This design was run with modified .lib files in place of the original ASAP7 PDK's. Gate delays, capacitances and power were changed (see the excerpt below), so these are not the results of the original ASAP7. The PDK's .lef, .gds and wire RC files are unchanged.

--- src/rtl/vend_pkg.sv ---
// Shared types and coin constants for the guffin vending sequencer.
package vend_pkg;

  localparam int unsigned COIN_Q = 1;
  localparam int unsigned COIN_H = 2;
  localparam int unsigned COIN_D = 4;

  typedef enum logic [2:0] {
    ST_IDLE   = 3'd0,
    ST_ACCUM  = 3'd1,
    ST_VEND   = 3'd2,
    ST_CHANGE = 3'd3,
    ST_REFUND = 3'd4
  } vend_state_t;

  typedef enum logic [1:0] {
    COIN_NONE    = 2'b00,
    COIN_QUARTER = 2'b01,
    COIN_HALF    = 2'b10,
    COIN_DOLLAR  = 2'b11
  } coin_t;

  // Value of an encoded coin in quarters.
  function automatic logic [2:0] coin_value(input coin_t c);
    case (c)
      COIN_QUARTER: return 3'(COIN_Q);
      COIN_HALF:    return 3'(COIN_H);
      COIN_DOLLAR:  return 3'(COIN_D);
      default:      return 3'd0;
    endcase
  endfunction

endpackage

--- src/rtl/vend_change_unit.sv ---
// Remaining-change register; emits one half-dollar or quarter pulse per cycle, halves first.
module vend_change_unit
  import vend_pkg::*;
#(
  parameter int unsigned W = 3
) (
  input  logic         clk,
  input  logic         rst_n,
  input  logic         load,
  input  logic [W-1:0] load_value,
  input  logic         step,
  output logic         half,
  output logic         quarter,
  output logic [W-1:0] next_remaining_c,
  output logic         done_c
);

  logic [W-1:0] remaining;
  logic [W-1:0] dispensed;

  // Remaining value after the coin currently being pulsed.
  always_comb begin
    dispensed = '0;
    if (half) begin
      dispensed = W'(COIN_H);
    end else if (quarter) begin
      dispensed = W'(COIN_Q);
    end
    next_remaining_c = remaining - dispensed;
    done_c           = (next_remaining_c == '0);
  end

  always_ff @(posedge clk) begin
    if (!rst_n) begin
      remaining <= '0;
      half      <= 1'b0;
      quarter   <= 1'b0;
    end else if (load) begin
      remaining <= load_value;
      half      <= (load_value >= W'(COIN_H));
      quarter   <= (load_value == W'(COIN_Q));
    end else if (step) begin
      remaining <= next_remaining_c;
      half      <= (next_remaining_c >= W'(COIN_H));
      quarter   <= (next_remaining_c == W'(COIN_Q));
    end else begin
      remaining <= '0;
      half      <= 1'b0;
      quarter   <= 1'b0;
    end
  end

endmodule

--- src/rtl/vend_sequencer.sv ---
// Guffin vending sequencer: credit accumulation, vend pulse and change dispensing.
// Defining VEND_REFUND_EN adds a cancel input and the REFUND state.
module vend_sequencer
  import vend_pkg::*;
#(
  parameter int unsigned PRICE_Q  = 4,
  parameter int unsigned CREDIT_W = 3
) (
  input  logic                CLK,
  input  logic                RES,
  input  logic                coin_valid,
  input  logic [1:0]          coin_type,
`ifdef VEND_REFUND_EN
  input  logic                cancel,
`endif
  output logic                coin_ready,
  output logic                guffin,
  output logic                quarter_out,
  output logic                halfDollar_out,
  output logic [CREDIT_W-1:0] credit_q,
  output logic [2:0]          state_code,
  output logic                busy
);

  localparam int unsigned SUM_W = CREDIT_W + 1;

  vend_state_t         state;
  logic                cancel_c;
  logic                accept_c;
  logic                vend_hit_c;
  logic                refund_c;
  logic [SUM_W-1:0]    sum_c;
  logic [CREDIT_W-1:0] credit_new_c;
  logic [CREDIT_W-1:0] change_c;
  logic                load_c;
  logic                step_c;
  logic [CREDIT_W-1:0] load_value_c;
  logic [CREDIT_W-1:0] next_remaining_c;
  logic                done_c;

`ifdef VEND_REFUND_EN
  assign cancel_c = cancel;
`else
  assign cancel_c = 1'b0;
`endif

  // Coin acceptance, vend/refund decisions and change-unit control.
  always_comb begin
    accept_c     = coin_valid && coin_ready && (coin_type != 2'b00);
    sum_c        = SUM_W'(credit_q) + SUM_W'(coin_value(coin_t'(coin_type)));
    credit_new_c = accept_c ? CREDIT_W'(sum_c) : credit_q;
    vend_hit_c   = accept_c && (sum_c >= SUM_W'(PRICE_Q));
    refund_c     = cancel_c && (state == ST_ACCUM) && !vend_hit_c;
    change_c     = credit_q - CREDIT_W'(PRICE_Q);
    load_c       = 1'b0;
    step_c       = 1'b0;
    load_value_c = '0;
    case (state)
      ST_ACCUM: begin
        if (refund_c) begin
          load_c       = 1'b1;
          load_value_c = credit_new_c;
        end
      end
      ST_VEND: begin
        load_c       = 1'b1;
        load_value_c = change_c;
      end
      ST_CHANGE, ST_REFUND: step_c = !done_c;
      default: ;
    endcase
  end

  vend_change_unit #(
    .W (CREDIT_W)
  ) u_change (
    .clk              (CLK),
    .rst_n            (RES),
    .load             (load_c),
    .load_value       (load_value_c),
    .step             (step_c),
    .half             (halfDollar_out),
    .quarter          (quarter_out),
    .next_remaining_c (next_remaining_c),
    .done_c           (done_c)
  );

  always_ff @(posedge CLK) begin
    if (!RES) begin
      state      <= ST_IDLE;
      credit_q   <= '0;
      guffin     <= 1'b0;
      coin_ready <= 1'b1;
      busy       <= 1'b0;
    end else begin
      guffin <= 1'b0;
      case (state)
        ST_IDLE, ST_ACCUM: begin
          if (vend_hit_c) begin
            state      <= ST_VEND;
            credit_q   <= credit_new_c;
            guffin     <= 1'b1;
            coin_ready <= 1'b0;
            busy       <= 1'b1;
          end else if (refund_c) begin
            state      <= ST_REFUND;
            credit_q   <= credit_new_c;
            coin_ready <= 1'b0;
            busy       <= 1'b1;
          end else if (accept_c) begin
            state    <= ST_ACCUM;
            credit_q <= credit_new_c;
          end
        end
        ST_VEND: begin
          credit_q <= change_c;
          if (change_c == '0) begin
            state      <= ST_IDLE;
            coin_ready <= 1'b1;
            busy       <= 1'b0;
          end else begin
            state <= ST_CHANGE;
          end
        end
        ST_CHANGE, ST_REFUND: begin
          if (done_c) begin
            state      <= ST_IDLE;
            credit_q   <= '0;
            coin_ready <= 1'b1;
            busy       <= 1'b0;
          end else begin
            credit_q <= next_remaining_c;
          end
        end
        default: begin
          state      <= ST_IDLE;
          credit_q   <= '0;
          coin_ready <= 1'b1;
          busy       <= 1'b0;
        end
      endcase
    end
  end

  assign state_code = 3'(state);

endmodule

--- config.mk ---
export PLATFORM = asap7
export DESIGN_NAME = vend_sequencer
export DESIGN_NICKNAME = d
export VERILOG_FILES = /design/src/rtl/vend_pkg.sv /design/src/rtl/vend_change_unit.sv /design/src/rtl/vend_sequencer.sv
export SDC_FILE = /design/constraint.sdc
export NUM_CORES = 1
export LEC_CHECK = 0
export BUFFER_PORTS_ARGS = -buffer_cell BUFx2_ASAP7_75t_R
export CAP_MARGIN = 5
export CORE_MARGIN = 1.5
export CORE_UTILIZATION = 42
export CORNER = WC
export DETAILED_ROUTE_END_ITERATION = 10
export SLEW_MARGIN = 20
export SYNTH_ARGS = -nofsm -noshare
export SYNTH_HDL_FRONTEND = slang
export SYNTH_SLANG_ARGS = --single-unit
export WC_NLDM_LIB_FILES = /design/modified/asap7sc7p5t_AO_RVT_SS_nldm_211120.lib /design/modified/asap7sc7p5t_INVBUF_RVT_SS_nldm_220122.lib /design/modified/asap7sc7p5t_OA_RVT_SS_nldm_211120.lib /design/modified/asap7sc7p5t_SIMPLE_RVT_SS_nldm_211120.lib /design/modified/asap7sc7p5t_SEQ_RVT_SS_nldm_220123.lib
--- constraint.sdc ---
# times in ps, capacitances in fF
create_clock -name CLK -period 710 [get_ports CLK]
set_input_delay 35.5 -clock CLK [delete_from_list [all_inputs] [get_ports CLK]]
set_output_delay 35.5 -clock CLK [all_outputs]
set_load 2 [all_outputs]
--- asap7_excerpts/config.mk ---
# Some lines of asap7/config.mk
# A value set with ?= is a default, which the design's own settings replace.
export DONT_USE_CELLS          = *x1p*_ASAP7* *xp*_ASAP7*
export DONT_USE_CELLS          += SDF* ICG*
export MIN_ROUTING_LAYER       ?= M2
export MIN_CLK_ROUTING_LAYER   ?= M4
export MAX_ROUTING_LAYER       ?= M7
--- asap7_excerpts/tech.lef ---
# Some lines of asap7/lef/asap7_tech_1x_201209.lef
LAYER M1
  TYPE ROUTING ;
  DIRECTION VERTICAL ;
  PITCH 0.036 ;
  WIDTH 0.018 ;
END M1
LAYER M2
  TYPE ROUTING ;
  DIRECTION HORIZONTAL ;
  WIDTH 0.018 ;
  PITCH 0.045 0.036 ;
END M2
LAYER M3
  TYPE ROUTING ;
  DIRECTION VERTICAL ;
  PITCH 0.036 ;
  WIDTH 0.018 ;
END M3
LAYER M4
  TYPE ROUTING ;
  DIRECTION HORIZONTAL ;
  PITCH 0.048 ;
  WIDTH 0.024 ;
END M4
LAYER M5
  TYPE ROUTING ;
  DIRECTION VERTICAL ;
  PITCH 0.048 ;
  WIDTH 0.024 ;
END M5
LAYER M6
  TYPE ROUTING ;
  DIRECTION HORIZONTAL ;
  PITCH 0.064 ;
  WIDTH 0.032 ;
END M6
LAYER M7
  TYPE ROUTING ;
  DIRECTION VERTICAL ;
  PITCH 0.064 ;
  WIDTH 0.032 ;
  TYPE ROUTING ;
  DIRECTION VERTICAL ;
END M7
# Some lines of asap7/lef/asap7sc7p5t_28_R_1x_220121a.lef
SITE asap7sc7p5t
  CLASS CORE ;
  SIZE 0.054 BY 0.270 ;
END asap7sc7p5t
--- asap7_excerpts/setRC.tcl ---
# Some lines of asap7/setRC.tcl
# Resistance in kohm and capacitance in fF, per um of wire. Final timing uses extracted values instead.
set_layer_rc -layer M2 -resistance 4.62311E-02 -capacitance 1.84542E-01
set_layer_rc -layer M3 -resistance 3.63251E-02 -capacitance 1.53955E-01
set_layer_rc -layer M4 -resistance 2.03083E-02 -capacitance 1.89434E-01
set_layer_rc -layer M5 -resistance 1.93005E-02 -capacitance 1.71593E-01
set_layer_rc -layer M6 -resistance 1.18619E-02 -capacitance 1.76146E-01
set_layer_rc -layer M7 -resistance 1.25311E-02 -capacitance 1.47030E-01
set_wire_rc -signal -resistance 3.23151E-02 -capacitance 1.73323E-01
set_wire_rc -clock -resistance 5.13971E-02 -capacitance 1.44549E-01
--- asap7_excerpts/modified/cells.lib ---
/* Modified .lib (not the original ASAP7 values) */
/* Excerpt of the modified library that the flow read. It holds, for a selection of cell families,
   the type with the most instances after synthesis (run 1). Some cells of the worst setup path
   after layout (run 1) are included. Some of that path's arcs have their delay table, with only the
   index points near the path's slews and loads. Of an arc's conditions, only those that set its
   delay on the path are kept. The other tables are samples, cut to their first index points. Units
   and nominal conditions, the same in each file, are given once. Other cells, attributes and tables
   are omitted. */
/* /design/modified/asap7sc7p5t_AO_RVT_SS_nldm_211120.lib (modified) */
library (asap7sc7p5t_AO_RVT_SS_nldm_211120) {
  delay_model : table_lookup;
  capacitive_load_unit (1,ff);
  leakage_power_unit : "1pW";
  time_unit : "1ps";
  voltage_unit : "1V";
  input_threshold_pct_fall : 50;
  input_threshold_pct_rise : 50;
  nom_voltage : 0.63;
  output_threshold_pct_fall : 50;
  output_threshold_pct_rise : 50;
  slew_lower_threshold_pct_fall : 10;
  slew_lower_threshold_pct_rise : 10;
  slew_upper_threshold_pct_fall : 90;
  slew_upper_threshold_pct_rise : 90;
  lu_table_template (delay_template_7x7_x1) {
    variable_1 : input_net_transition;
    variable_2 : total_output_net_capacitance;
  }
  cell (AO21x1_ASAP7_75t_R) {
    area : 0.08748;
    leakage_power () {
      value : 973.298;
    }
    pin (Y) {
      direction : output;
      function : "(A1 * A2) + (B)";
      max_capacitance : 46.08;
      timing () {
        related_pin : "B";
        timing_sense : positive_unate;
        timing_type : combinational;
        when : "(!A1 * A2)";
        cell_rise (delay_template_7x7_x1) {
          index_1 ("10, 20");
          index_2 ("0.72, 1.44, 2.88");
          values ( \
            "19.3334, 23.7683, 32.2533", \
            "22.5032, 26.9341, 35.4502" \
          );
        }
      }
    }
    pin (A1) {
      direction : input;
      capacitance : 0.581392;
    }
    pin (A2) {
      direction : input;
      capacitance : 0.596925;
    }
    pin (B) {
      direction : input;
      capacitance : 0.597929;
    }
  }
}
/* /design/modified/asap7sc7p5t_INVBUF_RVT_SS_nldm_220122.lib (modified) */
library (asap7sc7p5t_INVBUF_RVT_SS_nldm_211120) {
  lu_table_template (delay_template_7x7_x1) {
    variable_1 : input_net_transition;
    variable_2 : total_output_net_capacitance;
  }
  cell (BUFx2_ASAP7_75t_R) {
    area : 0.0729;
    leakage_power () {
      value : 1527.58;
    }
    pin (Y) {
      direction : output;
      function : "A";
      max_capacitance : 92.16;
      timing () {
        related_pin : "A";
        timing_sense : positive_unate;
        timing_type : combinational;
        cell_rise (delay_template_7x7_x1) {
          index_1 ("5, 10, 20");
          index_2 ("1.44, 2.88");
          values ( \
            "22.2105, 27.0314", \
            "23.9368, 28.7793", \
            "27.2063, 32.0051" \
          );
        }
      }
    }
    pin (A) {
      direction : input;
      capacitance : 0.602735;
    }
  }
  cell (INVx1_ASAP7_75t_R) {
    area : 0.04374;
    leakage_power () {
      value : 431.366;
    }
    pin (Y) {
      direction : output;
      function : "!A";
      max_capacitance : 46.08;
      timing () {
        related_pin : "A";
        timing_sense : negative_unate;
        timing_type : combinational;
        cell_rise (delay_template_7x7_x1) {
          index_1 ("5, 10, 20");
          index_2 ("0.72, 1.44");
          values ( \
            "5.36546, 7.89658", \
            "6.32097, 8.86955", \
            "8.2134, 10.8156" \
          );
        }
      }
    }
    pin (A) {
      direction : input;
      capacitance : 0.578766;
    }
  }
}
/* /design/modified/asap7sc7p5t_OA_RVT_SS_nldm_211120.lib (modified) */
library (asap7sc7p5t_OA_RVT_SS_nldm_211120) {
  lu_table_template (delay_template_7x7_x1) {
    variable_1 : input_net_transition;
    variable_2 : total_output_net_capacitance;
  }
  power_lut_template (power_template_7x7_x1) {
    variable_1 : input_transition_time;
    variable_2 : total_output_net_capacitance;
  }
  cell (OA21x2_ASAP7_75t_R) {
    area : 0.10206;
    leakage_power () {
      value : 2370.9;
    }
    pin (Y) {
      direction : output;
      function : "(A1 * B) + (A2 * B)";
      max_capacitance : 92.16;
      timing () {
        related_pin : "A1";
        timing_sense : positive_unate;
        timing_type : combinational;
        cell_rise (delay_template_7x7_x1) {
          index_1 ("5, 10, 20");
          index_2 ("1.44, 2.88");
          values ( \
            "18.4204, 21.9597", \
            "19.3543, 22.8985", \
            "21.4602, 24.9876" \
          );
        }
      }
      internal_power () {
        related_pin : "B";
        when : "(!A1 * A2)";
        rise_power (power_template_7x7_x1) {
          index_1 ("5, 10, 20");
          index_2 ("1.44, 2.88");
          values ( \
            "0.0839689, 0.0876576", \
            "0.0827941, 0.0863528", \
            "0.0808097, 0.0840324" \
          );
        }
      }
    }
    pin (A1) {
      direction : input;
      capacitance : 0.559175;
    }
    pin (A2) {
      direction : input;
      capacitance : 0.591787;
    }
    pin (B) {
      direction : input;
      capacitance : 0.579453;
    }
  }
}
/* /design/modified/asap7sc7p5t_SIMPLE_RVT_SS_nldm_211120.lib (modified) */
library (asap7sc7p5t_SIMPLE_RVT_SS_nldm_211120) {
  lu_table_template (delay_template_7x7_x1) {
    variable_1 : input_net_transition;
    variable_2 : total_output_net_capacitance;
  }
  power_lut_template (power_template_7x7_x1) {
    variable_1 : input_transition_time;
    variable_2 : total_output_net_capacitance;
  }
  cell (AND2x2_ASAP7_75t_R) {
    area : 0.08748;
    leakage_power () {
      value : 1468;
    }
    pin (Y) {
      direction : output;
      function : "(A * B)";
      max_capacitance : 92.16;
      timing () {
        related_pin : "B";
        timing_sense : positive_unate;
        timing_type : combinational;
        cell_rise (delay_template_7x7_x1) {
          index_1 ("80, 160, 320");
          index_2 ("1.44, 2.88, 5.76");
          values ( \
            "40.1459, 44.9682, 53.4216", \
            "50.66, 55.6772, 63.9872", \
            "64.2146, 69.793, 78.5632" \
          );
        }
      }
      internal_power () {
        related_pin : "B";
        rise_power (power_template_7x7_x1) {
          index_1 ("5, 10");
          index_2 ("1.44, 2.88");
          values ( \
            "0.0846973, 0.0883878", \
            "0.0836615, 0.0871074" \
          );
        }
      }
    }
    pin (A) {
      direction : input;
      capacitance : 0.416171;
    }
    pin (B) {
      direction : input;
      capacitance : 0.456061;
    }
  }
  cell (AND3x1_ASAP7_75t_R) {
    area : 0.08748;
    pin (Y) {
      direction : output;
      function : "(A * B * C)";
      max_capacitance : 46.08;
      timing () {
        related_pin : "B";
        timing_sense : positive_unate;
        timing_type : combinational;
        cell_rise (delay_template_7x7_x1) {
          index_1 ("40, 80");
          index_2 ("1.44, 2.88, 5.76");
          values ( \
            "39.7753, 48.2733, 64.0368", \
            "46.3245, 55.0188, 70.8979" \
          );
        }
      }
      timing () {
        related_pin : "C";
        timing_sense : positive_unate;
        timing_type : combinational;
        cell_rise (delay_template_7x7_x1) {
          index_1 ("10, 20");
          index_2 ("0.72, 1.44, 2.88");
          values ( \
            "29.3655, 34.2603, 42.7652", \
            "31.0905, 35.9627, 44.4639" \
          );
        }
      }
    }
    pin (A) {
      direction : input;
      capacitance : 0.510261;
    }
    pin (B) {
      direction : input;
      capacitance : 0.475354;
    }
    pin (C) {
      direction : input;
      capacitance : 0.474619;
    }
  }
  cell (FAx1_ASAP7_75t_R) {
    area : 0.20412;
    leakage_power () {
      value : 1552;
    }
    pin (CON) {
      direction : output;
      function : "(!A * !B) + (!A * !CI) + (!B * !CI)";
      max_capacitance : 46.08;
    }
    pin (SN) {
      direction : output;
      function : "(A * B * !CI) + (A * !B * CI) + (!A * B * CI) + (!A * !B * !CI)";
      max_capacitance : 46.08;
      timing () {
        related_pin : "CI";
        timing_sense : positive_unate;
        timing_type : combinational;
        when : "(A * !B)";
        cell_rise (delay_template_7x7_x1) {
          index_1 ("40, 80");
          index_2 ("1.44, 2.88, 5.76");
          values ( \
            "70.8795, 105.889, 174.258", \
            "81.3814, 116.784, 185.601" \
          );
        }
      }
    }
    pin (A) {
      direction : input;
      capacitance : 2.20266;
    }
    pin (B) {
      direction : input;
      capacitance : 2.4101;
    }
    pin (CI) {
      direction : input;
      capacitance : 1.82889;
    }
  }
  cell (NAND2x1_ASAP7_75t_R) {
    area : 0.08748;
    leakage_power () {
      value : 601.741;
    }
    pin (Y) {
      direction : output;
      function : "(!A) + (!B)";
      max_capacitance : 46.08;
      timing () {
        related_pin : "A";
        timing_sense : negative_unate;
        timing_type : combinational;
        cell_rise (delay_template_7x7_x1) {
          index_1 ("5, 10");
          index_2 ("0.72, 1.44");
          values ( \
            "10.7183, 14.1169", \
            "11.8956, 15.3234" \
          );
        }
      }
    }
    pin (A) {
      direction : input;
      capacitance : 1.08213;
    }
    pin (B) {
      direction : input;
      capacitance : 1.0816;
    }
  }
  cell (NOR2x1_ASAP7_75t_R) {
    area : 0.08748;
    leakage_power () {
      value : 1054.97;
    }
    pin (Y) {
      direction : output;
      function : "(!A * !B)";
      max_capacitance : 46.08;
      timing () {
        related_pin : "A";
        timing_sense : negative_unate;
        timing_type : combinational;
        cell_rise (delay_template_7x7_x1) {
          index_1 ("5, 10, 20");
          index_2 ("0.72, 1.44, 2.88");
          values ( \
            "12.2713, 16.3634, 24.4583", \
            "13.7076, 17.83, 25.9582", \
            "16.1939, 20.3472, 28.5248" \
          );
        }
      }
    }
    pin (A) {
      direction : input;
      capacitance : 1.22227;
    }
    pin (B) {
      direction : input;
      capacitance : 1.24235;
    }
  }
  cell (OR4x1_ASAP7_75t_R) {
    area : 0.10206;
    leakage_power () {
      value : 878.008;
    }
    pin (Y) {
      direction : output;
      function : "(A) + (B) + (C) + (D)";
      max_capacitance : 46.08;
      timing () {
        related_pin : "A";
        timing_sense : positive_unate;
        timing_type : combinational;
        cell_rise (delay_template_7x7_x1) {
          index_1 ("5, 10, 20");
          index_2 ("0.72, 1.44, 2.88");
          values ( \
            "11.5999, 14.5363, 20.1618", \
            "12.7276, 15.6645, 21.3206", \
            "14.8552, 17.7982, 23.389" \
          );
        }
      }
    }
    pin (A) {
      direction : input;
      capacitance : 0.709105;
    }
    pin (B) {
      direction : input;
      capacitance : 0.652646;
    }
    pin (C) {
      direction : input;
      capacitance : 0.647492;
    }
    pin (D) {
      direction : input;
      capacitance : 0.671931;
    }
  }
  cell (TIELOx1_ASAP7_75t_R) {
    area : 0.04374;
    leakage_power () {
      value : 1.37643;
    }
    pin (L) {
      direction : output;
      function : "0";
    }
  }
  cell (XNOR2x1_ASAP7_75t_R) {
    area : 0.17496;
    leakage_power () {
      value : 2027.41;
    }
    pin (Y) {
      direction : output;
      function : "(A * B) + (!A * !B)";
      max_capacitance : 46.08;
      timing () {
        related_pin : "A";
        timing_sense : positive_unate;
        timing_type : combinational;
        when : "B";
        cell_rise (delay_template_7x7_x1) {
          index_1 ("5, 10, 20");
          index_2 ("0.72, 1.44");
          values ( \
            "26.3225, 29.4942", \
            "27.6606, 30.7586", \
            "30.8624, 33.8461" \
          );
        }
      }
    }
    pin (A) {
      direction : input;
      capacitance : 1.50455;
    }
    pin (B) {
      direction : input;
      capacitance : 1.51407;
    }
  }
}
/* /design/modified/asap7sc7p5t_SEQ_RVT_SS_nldm_220123.lib (modified) */
library (asap7sc7p5t_SEQ_RVT_SS_nldm_220123) {
  lu_table_template (delay_template_7x7) {
    variable_1 : input_net_transition;
    variable_2 : total_output_net_capacitance;
  }
  power_lut_template (passive_power_template_7x1) {
    variable_1 : input_transition_time;
  }
  cell (DFFHQNx1_ASAP7_75t_R) {
    area : 0.2916;
    leakage_power () {
      value : 2361.18;
    }
    pin (QN) {
      direction : output;
      function : "IQN";
      max_capacitance : 46.08;
      timing () {
        related_pin : "CLK";
        timing_sense : non_unate;
        timing_type : rising_edge;
        cell_rise (delay_template_7x7) {
          index_1 ("40, 80, 160");
          index_2 ("2.88, 5.76");
          values ( \
            "85.1113, 102.845", \
            "93.8162, 111.552", \
            "106.167, 123.908" \
          );
        }
      }
    }
    pin (CLK) {
      direction : input;
      capacitance : 0.607428;
      internal_power () {
        when : "(!D * !QN)";
        fall_power (passive_power_template_7x1) {
          index_1 ("5, 10");
          values ( \
            "0.243703, 0.242567" \
          );
        }
      }
    }
    pin (D) {
      direction : input;
      capacitance : 0.713627;
    }
    ff (IQN,IQNN) {
      clocked_on : "CLK";
      next_state : "!D";
    }
  }
}
The following results are with the modified .lib, not the original.
Yosys cells after proc, flatten, opt, wreduce, memory -nomap -nowiden --
Cells that the tools add are included.
Cells by class: add/subtract/negate cells 3, equal/unequal tests 13, $lt $le $gt $ge 3, reductions and logical operators 13, muxes and demuxes 31
Operator list (number):
- two-way mux 3 bit | 11
- case mux 3 bit (3 select lines) | 3
- two-way mux 1 bit | 14
- equality test 3 x 1 -> 1 bit (second input constant) | 3
- zero test 3 bit | 3
- equality test 3 x 2 -> 1 bit (second input constant) | 2
- greater-or-equal comparator 3 x 2 -> 1 bit (second input constant) | 2
- inequality test 2 bit (second input constant) | 3
- case mux 1 bit (3 select lines) | 2
- adder 3 x 3 -> 4 bit | 1
- equality test 2 bit (second input constant) | 2
- greater-or-equal comparator 4 x 3 -> 1 bit (second input constant) | 1
- AND reduction 2 bit | 2
- OR reduction 2 bit | 2
- equality test 3 bit (second input constant) | 1
- logical AND 1 bit | 3
- inequality test 3 bit (second input constant) | 1
- AND reduction 3 bit | 1
- subtractor 3 bit | 1
- subtractor 3 bit (second input constant) | 1
- equality test 2 x 1 -> 1 bit (second input constant) | 1
- two-way mux 2 bit | 1
- nonzero test 2 bit | 1
- zero test 1 bit | 1
Storage, ports and cells: logic and storage cells 71, input port bits 5, output and inout bits 11, register bits after elaboration 14

Depth between registers and ports, before layout --
Gate-level depths: netlist (run 1).
depth in word-level cells 8, depth in mapped cells 9, depth with buffers taken out 8

Cells and area by module --
Synthesis (run 1) repeated with hierarchy kept, for this count alone.
Second synthesis, totals: cell total of the unflattened synthesis 104, area, all modules 12.568 um2
Modules (own cells, without submodules):
- vend_sequencer | sequential area each 2.333 um2, instances 1, area an instance 8.427 um2, cells each 74
- vend_change_unit | sequential area each 1.458 um2, instances 1, area an instance 4.141 um2, cells each 30

Worst setup path after synthesis (run 1) --
No wires, ideal clock.
kind reg2reg, start reg u_change.quarter, end reg u_change.remaining[1], arrival 326.3 ps, path buffers 1, data required time 685.4 ps, period minus slack after synthesis 351.0 ps, setup time 24.6 ps, stages on the path, launching flop included 8, slack 359.0 ps, path through DFFHQNx1 > INVx1 > AND3x1 > BUFx2 > FAx1 > AND2x2 > AO21x1 > AND3x1
Between the ends: word-level cells in the longest chain between the ends 8
RTL lines:
- start, declared | line vend_change_unit.sv:13 | output logic quarter,
- start signal, assigned | line vend_change_unit.sv:41 | quarter <= (load_value == W'(COIN_Q));
- start signal, assigned | line vend_change_unit.sv:45 | quarter <= (next_remaining_c == W'(COIN_Q));
- two-way mux 1 bit * | line vend_change_unit.sv:26 | end else if (quarter) begin
- two-way mux 3 bit * | line vend_change_unit.sv:24 | if (half) begin
- subtractor 3 bit * | line vend_change_unit.sv:29 | next_remaining_c = remaining - dispensed;
- zero test 3 bit | line vend_change_unit.sv:30 | done_c = (next_remaining_c == '0);
- zero test 1 bit | line vend_sequencer.sv:69 | ST_CHANGE, ST_REFUND: step_c = !done_c;
- two-way mux 1 bit | line vend_sequencer.sv:58 | case (state)
- two-way mux 3 bit * | line vend_change_unit.sv:42 | end else if (step) begin
- two-way mux 3 bit * | line vend_change_unit.sv:38 | end else if (load) begin
- end signal, assigned | line vend_change_unit.sv:39 | remaining <= load_value;
- end signal, assigned | line vend_change_unit.sv:43 | remaining <= next_remaining_c;
- end, declared | line vend_change_unit.sv:18 | logic [W-1:0] remaining;
Mark *: on every way between the ends. The rest lies on a longest branch, timed or not. A chain may end at the register's enable or synchronous reset.

Worst setup path after layout (run 1) --
start reg u_change.half, end reg u_change.remaining[1]
Between the ends: word-level cells in the longest chain between the ends 7
RTL lines:
- start, declared | line vend_change_unit.sv:12 | output logic half,
- start signal, assigned | line vend_change_unit.sv:40 | half <= (load_value >= W'(COIN_H));
- start signal, assigned | line vend_change_unit.sv:44 | half <= (next_remaining_c >= W'(COIN_H));
- two-way mux 3 bit * | line vend_change_unit.sv:24
- subtractor 3 bit * | line vend_change_unit.sv:29
- zero test 3 bit | line vend_change_unit.sv:30
- zero test 1 bit | line vend_sequencer.sv:69
- two-way mux 1 bit | line vend_sequencer.sv:58
- two-way mux 3 bit * | line vend_change_unit.sv:42
- two-way mux 3 bit * | line vend_change_unit.sv:38
Marks and branches as above.

The excerpt's cells in the synthesized netlist (run 1) --
Instances and area:
- INVx1 | number 15, area 0.656 um2
- DFFHQNx1 | number 13, area 3.791 um2
- OA21x2 | number 11, area 1.123 um2
- AND2x2 | number 9, area 0.787 um2
- NAND2x1 | number 8, area 0.700 um2
- NOR2x1 | number 6, area 0.525 um2
- AND3x1 | number 5, area 0.437 um2
- AO21x1 | number 5, area 0.437 um2
- BUFx2 | number 5, area 0.364 um2
- OR4x1 | number 2, area 0.204 um2
- FAx1 | number 1, area 0.204 um2
- XNOR2x1 | number 1, area 0.175 um2
- TIELOx1 | number 1, area 0.044 um2
- types not in the excerpt (15) | number 26, area 3.412 um2
- total | number 108, area 12.860 um2

Slew, load and delay along the final worst setup path (run 1) --
Loads are pin plus wire capacitance. Wire resistance can move a delay away from a plain table lookup.
Start of the path: kind reg2reg, clock arrival at the launching flip-flop 60.2 ps
Arcs:
- DFFHQNx1 | timing arc CLK->QN, edge in and out rise->rise, input wire delay 0.0 ps, input transition 41.3 ps, load 4.14 fF, arc delay 93.0 ps, output arrival 153.3 ps
- AND3x1 | timing arc B->Y, edge in and out rise->rise, input wire delay 0.2 ps, input transition 65.2 ps, load 2.67 fF, arc delay 51.1 ps, output arrival 204.6 ps
- FAx1 | timing arc CI->SN, edge in and out rise->rise, input wire delay 0.3 ps, input transition 40.1 ps, load 2.51 fF, arc delay 96.7 ps, output arrival 301.5 ps
- AND2x2 | timing arc B->Y, edge in and out rise->rise, input wire delay 0.2 ps, input transition 116.1 ps, load 1.37 fF, arc delay 44.6 ps, output arrival 346.3 ps
- AO21x1 | timing arc B->Y, edge in and out rise->rise, input wire delay 0.1 ps, input transition 17.6 ps, load 0.57 fF, arc delay 20.8 ps, output arrival 367.2 ps
- AND3x1 | timing arc C->Y, edge in and out rise->rise, input wire delay 0.0 ps, input transition 16.2 ps, load 0.85 fF, arc delay 31.3 ps, output arrival 398.6 ps
End of the path: arrival 398.7 ps, data required time 757.4 ps, slack 358.7 ps

The following results are with the modified .lib, not the original.
==> flow_summary_export.csv, run 1 <==
group,metric,value,unit
floorplan,initial_utilization,43.2,%
worst_setup_path,cp-startpoint,"u_change.half",
min_path,hp-class,"input pin to flip-flop",
worst_setup_path,critical_path.endpoint,"u_change.remaining[1]",
cts,path_clk_slew,44,ps
drt,vias_per_cell,5.80,
floorplan,io_pins,16,
drt,route.m4.wl,16,um
logic_synthesis,ys_ff_latch,13,
floorplan,die_w,8.53,um
worst_setup_path,arrival,399,ps
worst_setup_path,worst-r2r-setup-slack,359,ps
drt,first_pass_iters,2,
sta,hold_viol_final,0,
final_layout,nNetsFinal,127,
cts,ctsResizeCount,0,
global_routing,overflow,0,
logic_synthesis,async_reset_ff_share,0,%
sta,report.final.slew_viol_count,0,
drt,wirelength,244,um
global_routing,grt_pass1_vias,933,
worst_setup_path,cp.required,757,ps
floorplan,dieArea,72.8,um2
global_routing,grt_usage,4.51,%
drt,ant_nets,0,
drt,wl_m2,87,um
drt,routedWlPerCell,1.53,um
final_layout,seq_area,3.79,um2
logic_synthesis,synth_cells,108,
logic_synthesis,synth-compound-area-share,30.5,%
cts,holdBufCountCts,0,
cts,postCtsSetupRepairBufs,0,
drt,drc,0,
logic_synthesis,synth_fa_ha_area_share,1.59,%
sta,relSlewSlack,58.9,%
global_routing,grt_max_degree,13,
logic_synthesis,yosys_warnings,1,
sta,post-route-period-util,49.5,%
drt,vias,928,
power_and_ir_drop,leakagePower,0.139,uW
job,drv_cap,0,
sta,fmax,2850,MHz
cts,clk_latency,61,ps
final_layout,syn2layout_area_growth,15.5,%
sta,tns,0,ps
cts,cts-root-buf,"BUFx2",
floorplan,coreArea,29.7,um2
worst_setup_path,reg2reg_to,"u_change.remaining[1]",
floorplan,die_h,8.53,um
final_layout,layout_common_cells,"17 x BUFx2, 15 x INVx1, 13 x DFFHQNx1",
cts,cts_buffers,3,
sta,hold_slack,7.04,ps
placed_design,dp.cells,156,
logic_synthesis,synth_comb_area_leader,"compound AO/OA/AOI/OAI gates",
global_routing,grt_pass1_wl,408,um
logic_synthesis,synthXorXnorAreaFrac,3.85,%
final_layout,multi_input_area,7.86,um2
cts,htreeDepth,1,
drt,drt-initial-drc-count,13,
logic_synthesis,synth_area,12.9,um2
final_layout,layout_commonest_cell,"BUFx2",
placed_design,hpwlAfterDp,193,um
placed_design,portBuffers,14,
logic_synthesis,seq_area_frac_synth,29.5,%
logic_synthesis,synth_flop_cell,"DFFHQNx1",
cts,cts_buffer_depth,2,
placed_design,gp_congestion,0.508,
cts,cts_tree,"built",
placed_design,pre_cts_slack,362,ps
sta,worst_slew_pin_slew,132,ps
worst_setup_path,worstSetupStartpointType,"flip-flop",
final_layout,fin_cells,160,
run_status,status,"completed",
worst_setup_path,cp-end-kind,"flip-flop",
power_and_ir_drop,peakVddDrop,1170,uV
sta,min_period,351,ps
worst_setup_path,r2r_cells,5,
logic_synthesis,syn_nets,114,
final_layout,fill_cells,182,
floorplan,num_rows,20,
sta,setup_viol,0,
final_layout,diodes,0,
sta,fin_skew,5.83,ps
cts,cts_sinks,13,
logic_synthesis,synthSimpleGateAreaFrac,25.2,%
sta,setup_slack,359,ps
drt,wl_m3,128,um
logic_synthesis,synth.distinct_cells,28,
final_layout,layout-drive-gt1-share,45.8,%
sta,grt_setup_unrepaired,"false",
power_and_ir_drop,power_density,2320,mW/mm2
worst_setup_path,crit_type,"flip-flop to flip-flop",
logic_synthesis,syn_area_per_cell,0.119,um2
worst_setup_path,r2r-start,"u_change.half",
worst_setup_path,path_max_fanout,5,
power by group:
part,internal (uW),switching (uW)
clock network,3.32,7.16
logic,4.70,6.55
registers,10.1,2.49
state kept, by name (all words and copies together), names as in the netlist:
register	cells
coin_ready	1
guffin	1
u_change.remaining	3
state_code	2
u_change.quarter	1
u_change.half	1
busy	1
credit_q	3
per-stage QoR:
| stage | cell area (um2) | power, uW | util, % |
|---|---|---|---|
| after floorplan | 12.9 | 22.4 | - |
| after global placement | 14.5 | 24.3 | 48.9 |
| after detailed placement | 14.5 | 24.5 | 48.9 |
| after CTS | 14.9 | 34.7 | 50.0 |
| after global routing | 14.9 | 36.0 | 50.0 |
| final | 14.9 | 34.5 | 50.0 |
synthesized netlist by cell type (2+ instances only):
| library cell | count | area (um2) |
|---|---|---|
| DFFHQNx1 | 13 | 3.79 |
| OA211x2 | 8 | 0.933 |
| OA21x2 | 11 | 1.12 |
| NAND2x1 | 8 | 0.700 |
| BUFx2 | 5 | 0.365 |
| AOI211x1 | 2 | 0.350 |
| AND3x1 | 5 | 0.437 |
| AND2x2 | 9 | 0.787 |
| INVx1 | 15 | 0.656 |
| NOR2x1 | 6 | 0.525 |
| OR2x2 | 2 | 0.175 |
| AO21x1 | 5 | 0.437 |
| AOI21x1 | 2 | 0.233 |
| OA31x2 | 2 | 0.437 |
| OR4x1 | 2 | 0.204 |
worst max-delay path, stage by stage (launching register included):
cell and delay [ps]:
DFFHQNx1 93, AND3x1 51, FAx1 97, AND2x2 45, AO21x1 21, AND3x1 31
routing by layer:
layer / global-route usage (%) / share of wire [%] / up-vias
M4: 1.86 / 6.6 / 13
M2: 8.19 / 36 / 496
M3: 9.96 / 52 / 36
M1: - / - / 383
M5: 1.84 / 4.5 / 0
M6: 0 / 0 / 0
M7: 0 / 0 / -
area by class of cell:
class	instances	share of cell area, %
multi-input combinational	73	52.9
timing repair buffer	14	6.87
tie	1	0.294
clock buffer	4	2.16
sequential	13	25.5
inverter	15	4.42
tap	40	7.85
logic make-up (layout without fill, tap and decap cells):
| kind of cell | Yosys count | in the layout |
|---|---|---|
| buf+inv | 21 | 33 |
| compound gates | 33 | 33 |
| fa+ha+maj | 1 | 1 |
| other cells | 1 | 1 |
| flops | 13 | 13 |
| xor+xnor | 3 | 3 |
| simple gates | 36 | 36 |
worst min-delay path by stage:
stage	slack, ps	depth (start not counted)	startpoint	endpoint
2_1_floorplan	39	1	RES	u_change.remaining[1]
3_3_place_gp	71	2	busy	busy
3_5_place_dp	71	2	busy	busy
4_1_cts	8	2	RES	state_code[1]
5_1_grt	8	2	RES	state_code[1]
6_report	7	2	RES	state_code[1]
Note: power is estimated with default switching activity, not from simulation.
==> run 2, diff against run 1 <==
--- a/config.mk
+++ b/config.mk
@@ -5,6 +5,7 @@
 export SDC_FILE = /design/constraint.sdc
 export NUM_CORES = 1
 export LEC_CHECK = 0
+export ABC_AREA = 1
 export BUFFER_PORTS_ARGS = -buffer_cell BUFx2_ASAP7_75t_R
 export CAP_MARGIN = 5
 export CORE_MARGIN = 1.5
==> constraint.sdc (replaced) <==
# times in ps, capacitances in fF
create_clock -name CLK -period 360 [get_ports CLK]
set_input_delay 18 -clock CLK [delete_from_list [all_inputs] [get_ports CLK]]
set_output_delay 18 -clock CLK [all_outputs]
set_load 2 [all_outputs]
The following results are with the modified .lib, not the original.
==> flow_summary_export.csv, run 2 <==
group,metric,value,unit
run_status,status,"completed",
drt,first_pass_iters,2,
worst_setup_path,critical_path_buf_inv_count,3,
final_layout,nNetsFinal,147,
worst_setup_path,cp.required,409,ps
logic_synthesis,synth_flop_cell,"DFFHQNx1",
cts,path_clk_slew,42,ps
sta,relSlewSlack,71.7,%
worst_setup_path,path_max_fanout,3,
job,drv_cap,0,
drt,route.m4.wl,13,um
worst_setup_path,path_cells,"NAND3x1 > INVx1 > FAx1 > XNOR2x2 > NAND2x1 > INVx1 > OAI22x1 > NAND2x1 > INVx1",
worst_setup_path,r2r-start,"u_change.half",
worst_setup_path,arrival,349,ps
cts,postCtsSetupRepairBufs,0,
final_layout,fin_area,15.5,um2
logic_synthesis,syn_nets,129,
final_layout,layout-drive-gt1-share,29.3,%
min_path,hp-class,"input pin to flip-flop",
worst_setup_path,timing.critical_path.mode_cell,"INVx1",
logic_synthesis,yosys_warnings,1,
placed_design,dpl-instance-area,15.1,um2
sta,fmax,3330,MHz
worst_setup_path,cp-startpoint,"u_change.half",
global_routing,grt_max_degree,11,
floorplan,io_pins,16,
final_layout,layout_commonest_cell,"INVx1",
sta,post-route-period-util,83.4,%
sta,fin_skew,5.06,ps
drt,drt-initial-drc-count,15,
floorplan,die_h,8.58,um
global_routing,grt_pass1_vias,895,
final_layout,syn2layout_area_growth,18.2,%
sta,tns,0,ps
global_routing,overflow,0,
sta,setup_viol,0,
floorplan,initial_utilization,43.6,%
worst_setup_path,path_delay_family,"flip-flops",
min_path,min-delay-start,"coin_valid",
logic_synthesis,yosysMostFrequentCell,"INVx1",
logic_synthesis,seq_area_frac_synth,29.0,%
final_layout,diodes,0,
floorplan,die_w,8.58,um
logic_synthesis,synth_top_area_share,29.0,%
power_and_ir_drop,leakagePower,0.136,uW
drt,wirelength,202,um
logic_synthesis,syn_area_per_cell,0.106,um2
drt,wl_m2,82,um
drt,routedWlPerCell,1.12,um
logic_synthesis,synth_area_leader_cell,"DFFHQNx1",
cts,htreeDepth,1,
logic_synthesis,netlist_top_cells_area,"DFFHQNx1 29%, OAI21x1 19%, INVx1 11%",
floorplan,num_rows,20,
logic_synthesis,synth_cells,123,
logic_synthesis,synth_common_cells,"33 x INVx1, 21 x OAI21x1, 15 x NAND2x1",
cts,clk_latency,59,ps
sta,worst_slew_pin_slew,90.6,ps
cts,cts_buffers,3,
placed_design,portBuffers,14,
worst_setup_path,cp-end-kind,"flip-flop",
logic_synthesis,async_reset_ff_share,0,%
floorplan,coreArea,30.0,um2
drt,ant_nets,0,
sta,report.final.slew_viol_count,0,
power_and_ir_drop,power_density,4750,mW/mm2
sta,hold_viol_final,0,
final_layout,fill_cells,182,
drt,wl_m3,100,um
worst_setup_path,slowest_delay,91,ps
global_routing,grt_usage,3.61,%
drt,vias,872,
final_layout,layout_common_cells,"33 x INVx1, 21 x OAI21x1, 18 x BUFx2",
logic_synthesis,synth_area,13.1,um2
cts,cts_sinks,13,
cts,cts_buffer_depth,2,
floorplan,dieArea,73.7,um2
logic_synthesis,synth.distinct_cells,22,
cts,ctsResizeCount,0,
power_and_ir_drop,peakVddDrop,2430,uV
drt,drc,0,
cts,cts_tree,"built",
cts,cts-root-buf,"BUFx2",
sta,grt_setup_unrepaired,"false",
drt,vias_per_cell,4.84,
global_routing,grt_pass1_wl,360,um
sta,min_period,300,ps
worst_setup_path,critPathSlowestCell,"DFFHQNx1",
logic_synthesis,ys_ff_latch,13,
placed_design,gp_congestion,0.493,
worst_setup_path,crit_type,"flip-flop to flip-flop",
final_layout,seq_area,3.79,um2
final_layout,final_core_util,51.5,%
placed_design,hpwlAfterDp,181,um
worst_setup_path,worstSetupStartpointType,"flip-flop",
final_layout,multi_input_area,6.93,um2
run 2: cells by family after synthesis:
| group | Yosys count | share of synthesized area (%) |
|---|---|---|
| and+or+nand+nor | 30 | 22.4 |
| xor gates and xnor gates | 3 | 3.67 |
| buffers and inverters | 46 | 17.8 |
| DFF | 13 | 29.0 |
| other | 1 | 0.334 |
| AOI/OAI and AO/OA | 29 | 25.3 |
| adders and majority gates | 1 | 1.56 |
run 2: final timing paths:
path	endpoint	slack (ps)	cells after the start
worst min-delay path	state_code[0]	14	7
worst max register to register	u_change.half	60	9
worst min register to register	coin_ready	59	1
worst max-delay path	u_change.half	60	9
run 2: worst reg2reg max path, stage by stage (launching register included):
cell and delay (ps):
DFFHQNx1 91, NAND3x1 31, INVx1 14, FAx1 30
XNOR2x2 66, NAND2x1 19, INVx1 10, OAI22x1 13
NAND2x1 10, INVx1 7
run 2: what timing repair did:
item | CTS | global route
hold endpoints to repair | 1 | 0
setup endpoints to repair | 0 | 0
hold buffers | 1 | 0
run 2: per-stage QoR:
stage / total power [uW] / worst slack [ps] / hold WS, ps / instances
finish: 73.4 / 59.9 / 14.3 / 180
global placement: 54.2 / 64.6 / 60.4 / 175
detailed placement: 54.4 / 55.1 / 61.0 / 175
floorplan: 49.6 / 69.7 / 58.5 / 123
CTS: 74.4 / 55.5 / 11.8 / 180
global route: 77.3 / 47.6 / 13.7 / 180
run 2: where the power goes:
part | switching (uW) | total (uW) | internal [uW]
clock network | 13.5 | 20.0 | 6.54
registers | 3.59 | 24.1 | 20.4
logic | 20.5 | 29.3 | 8.71
run 2: final cells by class:
| cell class | instances | share of cell area, % |
|---|---|---|
| Multi-Input combinational cell | 63 | 44.8 |
| Sequential cell | 13 | 24.5 |
| Inverter | 43 | 13.2 |
| Timing Repair Buffer | 16 | 7.63 |
| Tap cell | 40 | 7.54 |
| Clock buffer | 4 | 2.07 |
| Tie cell | 1 | 0.283 |
run 2: metal layers:
layer  GRT usage, %  up-vias  share of wire, %
M1                -      390                 -
M2             7.25      442                41
M3             7.39       32                50
M4             1.68        8               6.4
M5             1.21        0               3.0
M6                0        0                 0
M7                0        -                 0
